### src/rtl/race_sequencer.sv
// Race phase controller: sequences countdown, driving, pause, crash and finish,
// produces drive/speed-update enables and accumulates distance from ySpeed.
module race_sequencer #(
    parameter int TICK_DIV    = 5000000,
    parameter int COUNT_TICKS = 10,
    parameter int FINISH_DIST = 50000,
    parameter int CRASH_HOLD  = 20
) (
    input  logic        clock,
    input  logic        reset,
    input  logic        start,
    input  logic        pause,
    input  logic        crash,
    input  logic [6:0]  ySpeed,
    output logic        driveEnable,
    output logic        speedEnable,
    output logic [1:0]  countDigit,
    output logic [15:0] distance,
    output logic [2:0]  state
);

    localparam int TW = $clog2(TICK_DIV);
    localparam int SW = $clog2(COUNT_TICKS + 1);
    localparam int HW = $clog2(CRASH_HOLD + 1);
    localparam logic [16:0] FIN_LIMIT = 17'(FINISH_DIST);

    typedef enum logic [2:0] {
        S_IDLE      = 3'd0,
        S_COUNTDOWN = 3'd1,
        S_DRIVE     = 3'd2,
        S_PAUSED    = 3'd3,
        S_CRASH     = 3'd4,
        S_FINISH    = 3'd5
    } state_t;

    state_t          state_q, state_d;
    logic [TW-1:0]   tick_cnt_q, tick_cnt_d;
    logic [SW-1:0]   sub_cnt_q, sub_cnt_d;
    logic [HW-1:0]   hold_cnt_q, hold_cnt_d;
    logic [1:0]      digit_q, digit_d;
    logic [15:0]     dist_q, dist_d;
    logic            drive_en_q, drive_en_d;
    logic            speed_en_q, speed_en_d;

    logic            tick;
    logic [16:0]     dist_sum;
    logic [15:0]     dist_sat;

    // Free-running game-tick divider; only reset clears it, so tick phase is
    // independent of race state.
    assign tick       = (tick_cnt_q == TW'(TICK_DIV - 1));
    assign tick_cnt_d = tick ? '0 : tick_cnt_q + TW'(1);

    assign dist_sum = {1'b0, dist_q} + {10'd0, ySpeed};
    assign dist_sat = dist_sum[16] ? 16'hFFFF : dist_sum[15:0];

    always_comb begin
        state_d    = state_q;
        sub_cnt_d  = sub_cnt_q;
        hold_cnt_d = hold_cnt_q;
        digit_d    = digit_q;
        dist_d     = dist_q;

        case (state_q)
            S_IDLE: begin
                if (start) begin
                    state_d   = S_COUNTDOWN;
                    digit_d   = 2'd3;
                    sub_cnt_d = '0;
                    dist_d    = '0;
                end
            end
            S_COUNTDOWN: begin
                if (tick) begin
                    if (sub_cnt_q == SW'(COUNT_TICKS - 1)) begin
                        sub_cnt_d = '0;
                        if (digit_q <= 2'd1) begin
                            digit_d = 2'd0;
                            state_d = S_DRIVE;
                        end else begin
                            digit_d = digit_q - 2'd1;
                        end
                    end else begin
                        sub_cnt_d = sub_cnt_q + SW'(1);
                    end
                end
            end
            S_DRIVE: begin
                if (crash) begin
                    state_d    = S_CRASH;
                    hold_cnt_d = '0;
                end else if (pause) begin
                    state_d = S_PAUSED;
                end else if (tick) begin
                    dist_d = dist_sat;
                    if ({1'b0, dist_sat} >= FIN_LIMIT) begin
                        state_d = S_FINISH;
                    end
                end
            end
            S_PAUSED: begin
                if (crash) begin
                    state_d    = S_CRASH;
                    hold_cnt_d = '0;
                end else if (!pause) begin
                    state_d = S_DRIVE;
                end
            end
            S_CRASH: begin
                if (tick) begin
                    if (hold_cnt_q == HW'(CRASH_HOLD - 1)) begin
                        state_d    = S_COUNTDOWN;
                        hold_cnt_d = '0;
                        digit_d    = 2'd3;
                        sub_cnt_d  = '0;
                        dist_d     = '0;
                    end else begin
                        hold_cnt_d = hold_cnt_q + HW'(1);
                    end
                end
            end
            S_FINISH: begin
                if (start) begin
                    state_d   = S_COUNTDOWN;
                    digit_d   = 2'd3;
                    sub_cnt_d = '0;
                    dist_d    = '0;
                end
            end
            default: begin
                state_d = S_IDLE;
            end
        endcase
    end

    // Enables are registered from the next state so they move with state.
    assign drive_en_d = (state_d == S_DRIVE) || (state_d == S_PAUSED);
    assign speed_en_d = tick && (state_q == S_DRIVE) && !crash && !pause;

    always_ff @(posedge clock) begin
        if (reset) begin
            state_q    <= S_IDLE;
            tick_cnt_q <= '0;
            sub_cnt_q  <= '0;
            hold_cnt_q <= '0;
            digit_q    <= 2'd3;
            dist_q     <= '0;
            drive_en_q <= 1'b0;
            speed_en_q <= 1'b0;
        end else begin
            state_q    <= state_d;
            tick_cnt_q <= tick_cnt_d;
            sub_cnt_q  <= sub_cnt_d;
            hold_cnt_q <= hold_cnt_d;
            digit_q    <= digit_d;
            dist_q     <= dist_d;
            drive_en_q <= drive_en_d;
            speed_en_q <= speed_en_d;
        end
    end

    assign driveEnable = drive_en_q;
    assign speedEnable = speed_en_q;
    assign countDigit  = digit_q;
    assign distance    = dist_q;
    assign state       = state_q;

endmodule
### config.mk
export PLATFORM = ihp-sg13g2
export DESIGN_NAME = race_sequencer
export DESIGN_NICKNAME = d
export VERILOG_FILES = /design/src/rtl/race_sequencer.sv
export SDC_FILE = /design/constraint.sdc
export NUM_CORES = 1
export LEC_CHECK = 0
export BUFFER_PORTS_ARGS = -buffer_cell sg13g2_buf_1
export CAP_MARGIN = 20
export CORE_MARGIN = 25
export CORE_UTILIZATION = 65
export DETAILED_ROUTE_END_ITERATION = 8
export PLACE_DENSITY = 0.88
export SLEW_MARGIN = 40
export SYNTH_ARGS = -nofsm -noshare
export SYNTH_HDL_FRONTEND = slang
export SYNTH_SLANG_ARGS = --single-unit
### constraint.sdc
create_clock -name clock -period 5.4 [get_ports clock]
set_clock_uncertainty 0.05 [all_clocks]
set_input_delay 0.54 -clock clock [delete_from_list [all_inputs] [get_ports clock]]
set_output_delay 0.54 -clock clock [all_outputs]
set_load 0.02 [all_outputs]
; ---- Word-level counts from Yosys, hierarchy flattened
; Cells that the tools add are included.
[classes]
reduce_logical = 17
muxes = 38
n_lt_le_gt_ge = 2
add_sub_neg = 5
eq_ne = 19
[op_table]
columns = op, n
row1 = 16-bit two-way mux, 7
row2 = 16-bit case mux with 3 select lines, 1
row3 = 3-bit two-way mux, 12
row4 = "23-bit by 1-bit adder with 23-bit output, second input constant", 1
row5 = "23-bit == test, second input constant", 1
row6 = 4-bit two-way mux, 5
row7 = 16-bit by 7-bit adder with 17-bit output, 1
row8 = "16-bit >= comparator, second input constant", 1
row9 = 5-bit two-way mux, 3
row10 = 3-bit case mux with 5 select lines, 1
row11 = "2-bit inequality test, second input constant", 7
row12 = "3-bit by 2-bit == test with 1-bit output, second input constant", 4
row13 = 2-bit two-way mux, 6
row14 = 4-bit case mux with 3 select lines, 1
row15 = 5-bit case mux with 2 select lines, 1
row16 = 7-bit AND reduction, 1
row17 = "3-bit == test, second input constant", 2
row18 = 2-bit case mux with 3 select lines, 1
row19 = 6-bit AND reduction, 1
row20 = 3-bit nonzero test, 2
row21 = 2-bit OR reduction, 3
row22 = "5-bit by 1-bit adder with 5-bit output, second input constant", 1
row23 = "5-bit == test, second input constant", 1
row24 = 5-bit AND reduction, 1
row25 = 12 further kinds, 16
[totals]
out_inout_bits = 23
word_cells = 89
reg_bits = 55

; ---- Longest topological paths before layout
[logic_depth]
depth_word = 10
mapped_depth = 13
mapped_depth_nobuf = 9

; ---- Least setup slack after synthesis
; Ideal clock, no wire load.
[synth_path]
path_type = input-to-reg
from = in ySpeed[5]
to = reg state_q[2], in the netlist state[2]
t_required_ns = 5.212
setup_time_ns = 0.138
stages = 12
n_path_buf = 3
arrival_ns = 1.741
slack_ns = 3.471
path_cell_list = buf_2 > nor2_1 > nor3_1 > nand4_1 > nand3_1 > buf_2 > nand4_1 > buf_4 > o21ai_1 > and4_1 > o21ai_1 > a221oi_1
[synth_between]
elab_chain_cells = 8
[synth_rtl]
columns = element, line_no
row1 = "start, declared", 14  ; input logic [6:0] ySpeed,
row2 = 16-bit by 7-bit adder with 17-bit output, 54  ; assign dist_sum = {1'b0, dist_q} + {10'd0, ySpeed};
row3 = 16-bit two-way mux, 55  ; assign dist_sat = dist_sum[16] ? 16'hFFFF : dist_sum[15:0];
row4 = 16-bit >= comparator, 96  ; if ({1'b0, dist_sat} >= FIN_LIMIT) begin
row5 = 3-bit two-way mux, 96
row6 = 3-bit two-way mux, 94  ; end else if (tick) begin
row7 = 3-bit two-way mux, 92  ; end else if (pause) begin
row8 = 3-bit two-way mux, 89  ; if (crash) begin
row9 = 3-bit case mux with 5 select lines, 64  ; case (state_q)
row10 = "end signal, assigned", 151  ; state_q <= state_d;
row11 = "end, declared", 36  ; state_t state_q, state_d;
; No other way between the ends.
; A chain may end at the register's enable or synchronous reset.

; ---- Final worst setup path
[layout_path]
from = in ySpeed[1]
to = reg dist_q[2], in the netlist distance[2]
[layout_between]
elab_chain_cells = 6
[layout_rtl]
columns = element, line_no
row1 = 16-bit by 7-bit adder with 17-bit output, 54
row2 = 16-bit two-way mux, 55
row3 = 16-bit two-way mux, 94
row4 = 16-bit two-way mux, 92
row5 = 16-bit two-way mux, 89
row6 = 16-bit case mux with 3 select lines, 64
row7 = "end signal, assigned", 156  ; dist_q <= dist_d;
row8 = "end, declared", 41  ; logic [15:0] dist_q, dist_d;
; No other way between the ends. The select of a mux whose other input is x is not followed.

==> flow_summary_export.csv <==
group,metric,value,unit
routing,avgViaCountPerCell,5.90,
synthesis,synth.avg_cell_area,14.5,um^2
routing,wl_per_cell,20.2,um
power_and_ir_drop,powerDensity,106,mW/mm^2
power_and_ir_drop,seqPwrFrac,74.1,%
layout,syn_to_final_growth,8.46,%
setup_path,r2r-start,"tick_cnt_q[2]",
floorplan,dieHeight,149,um
routing,wl_metal2,5.86,mm
clock_tree,clkTransAtPathRegs,0.05,ns
sta,max_slew_margin,85.6,%
clock_tree,cts_resized,0,
global_routing,antenna_found_initial,0,
clock_tree,cts.sink_count,54,
routing,drcViolationCount,0,
synthesis,yosysMostFrequentCell,"dfrbpq_1",
sta,timing.fmax,0.473,GHz
layout,layout-drive-gt1-share,4.59,%
setup_path,reg2reg_depth,10,
setup_path,crit_fanout,8,
clock_tree,insertion_delay,0.23,ns
global_routing,grt_max_degree,9,
setup_path,rrSetupSlack,3.32,ns
sta,maxSlewViolCount,0,
synthesis,yosysUniqueCellTypes,36,
setup_path,crit_chain,"buf_1 > a22oi_1 > nor3_2 > o21ai_1 > nand3_1 > nand4_1 > buf_1 > nand2b_1 > buf_1 > nand3b_1 > a21oi_1 > nor3_1",
routing,wl_metal3,4.26,mm
synthesis,syn_inst,443,
synthesis,synth.area.top_cells,"dfrbpq_1 41%, nor2_1 5.5%, a21oi_1 4.8%, o21ai_1 4.8%, nand2_1 4.4%",
layout,post-route-cell-area,0.00696,mm^2
sta,final.min_clock_period,2.12,ns
clock_tree,cts_tree,"built",
setup_path,cp.buffers_inverters,3,
floorplan,core,0.00934,mm^2
power_and_ir_drop,internal_power,620,uW
power_and_ir_drop,switchingPower,116,uW
clock_tree,cts_setup_buffers,0,
setup_path,crit_family,"simple AND/OR/NAND/NOR gates",
sta,tns,0,ns
sta,rsz0062_at_grt,"false",
routing,num_vias,3084,
global_routing,grt_usage,6.87,%
synthesis,yosys.area.top_type,"dfrbpq_1",
synthesis,yosysTopAreaCellShare,41.2,%
hold_path,hold_path_end,"tick_cnt_q[0]",
layout,nNetsFinal,535,
setup_path,crit_slowest_cell,"nand3_1",
power_and_ir_drop,p_leak,0.173,uW
global_routing,grt_pass1_wl,18.1,mm
sta,fin_crit_sh,39.2,%
place,gp_congestion,0.505,
sta,drv_fanout,0,
synthesis,seq_area_frac_synth,41.2,%
power_and_ir_drop,swShare,15.8,%
floorplan,taps,0,
hold_path,hold_depth,1,
floorplan,dieArea,0.0223,mm^2
clock_tree,cts_root_buf,"buf_4",
synthesis,ys.flop_type,"dfrbpq_1",
clock_tree,cts_made_buffers,9,
setup_path,cp_slowest_stage_delay,0.26,ns
place,hpwlAfterDp,8.39,mm
floorplan,dieWidth,149,um
floorplan,rows,25,
floorplan,initial_core_util,68.6,%
power_and_ir_drop,power_frac_comb,6.2,%
place,dpl_cell_area,0.00681,mm^2
layout,diodes,0,
setup_path,crit_arrival,2.18,ns
sta,holdWs,0.267,ns
clock_tree,hold_buffers,0,
routing,wirelength,10.6,mm
routing,drt_iter0_drc,310,
setup_path,r2r_end,"distance[13]",
global_routing,grt_overflow,0,
setup_path,critical_path_class,"in -> reg",
sta,setup_viol,0,
job,drv_cap,0,
floorplan,ios,35,
power_and_ir_drop,peakVddDrop,1.10,mV
hold_path,hp-start,"tick_cnt_q[0]",
synthesis,yosysWarnings,1,
power_and_ir_drop,clkPwrFrac,19.7,%
hold_path,hold_class,"reg -> reg",
power_and_ir_drop,power.total,736,uW
routing,drtAntennaViolNets,0,
sta,hold_viol,0,
global_routing,grt_pass1_vias,3053,
setup_path,worst_setup_path_start_kind,"input pin",
setup_path,crit_path_end_kind,"flop",
routing,firstDrtPassIters,5,
clock_tree,cts-htree-levels,3,
status,outcome,"complete, no violations",
synthesis,ys_ff_latch,54,
setup_path,critPathRequiredTime,5.46,ns
place,portBuffers,34,
routing,wl_metal4,431,um
synthesis,synth_common_cells,"54 x dfrbpq_1, 49 x nor2_1, 39 x nand2_1",
clock_tree,clockBufferDepth,2,
setup_path,timing.critical_path.mode_cell,"buf_1",
synthesis,synthesis.area,0.00641,mm^2
sta,tightest_slew,0.360,ns
[state kept, by name, summed over array words and instances, names as in the netlist]
name and cells:
tick_cnt_q 23, distance 16, speedEnable 1, hold_cnt_q 5
sub_cnt_q 4, state 3, countDigit 2
[metrics by stage]
stage | std cells | setup slack [ns] | util [%]
6_report | 523 | 3.28 | 74.4
5_1_grt | 523 | 3.09 | 74.4
4_1_cts | 523 | 3.29 | 74.4
3_5_place_dp | 512 | 3.04 | 72.9
3_3_place_gp | 512 | 3.17 | 72.9
2_1_floorplan | 496 | 3.47 | -
[power by group through the flow]
| stage | combinational, uW | clock (uW) | sequential [uW] |
|---|---|---|---|
| floorplan | 35.4 | 0 | 554 |
| global placement | 43.3 | 0 | 553 |
| detailed placement | 44.4 | 0 | 553 |
| CTS | 44.7 | 152 | 545 |
| global route | 51.6 | 164 | 545 |
| finish | 45.5 | 145 | 546 |
[worst max-delay path by stage]
stage	startpoint	endpoint	slack, ns	cells past startpoint
final	ySpeed[1]	distance[2]	3.28	12
after global routing	ySpeed[5]	distance[10]	3.09	12
after CTS	ySpeed[1]	distance[2]	3.29	12
after detailed placement	ySpeed[1]	distance[2]	3.04	12
after global placement	ySpeed[1]	distance[2]	3.17	12
after floorplan	ySpeed[5]	state[2]	3.47	12
[routing by layer]
layer   track usage [%]  vias up  share of wire, %
Metal3             9.62       76                40
Metal4                0        3               4.1
Metal5                0        -              0.23
Metal2             19.0     1348                55
Metal1                -     1657                 -
[cell type report]
type	count	area [um^2]
clock buffers	9	131
clock inverters	2	10.9
fillers	451	2390
inverters	20	109
multi-input cells	334	3310
flip-flops and latches	54	2650
tie cells	54	392
repair buffers	50	363
[logic make-up (layout without fill, tap and decap cells)]
logic type	Yosys count	after routing	share of synthesized area (%)
buf+inv	54	81	7.10
compound gates	85	85	13.0
xor+xnor	32	32	7.24
flops	54	54	41.2
mux	3	3	0.849
other cells	1	54	0.113
simple gates	214	214	30.5
[layout by cell type, fill, tap and decap left out, types with 16 or more instances in the layout]
cell	instances
o21ai_1	34
xnor2_1	18
nand3_1	20
nor3_1	16
nand2_1	39
buf_1	50
a21oi_1	34
tiehi	54
nor2_1	49
inv_1	22
dfrbpq_1	54
(Power assumes the default switching activity.)
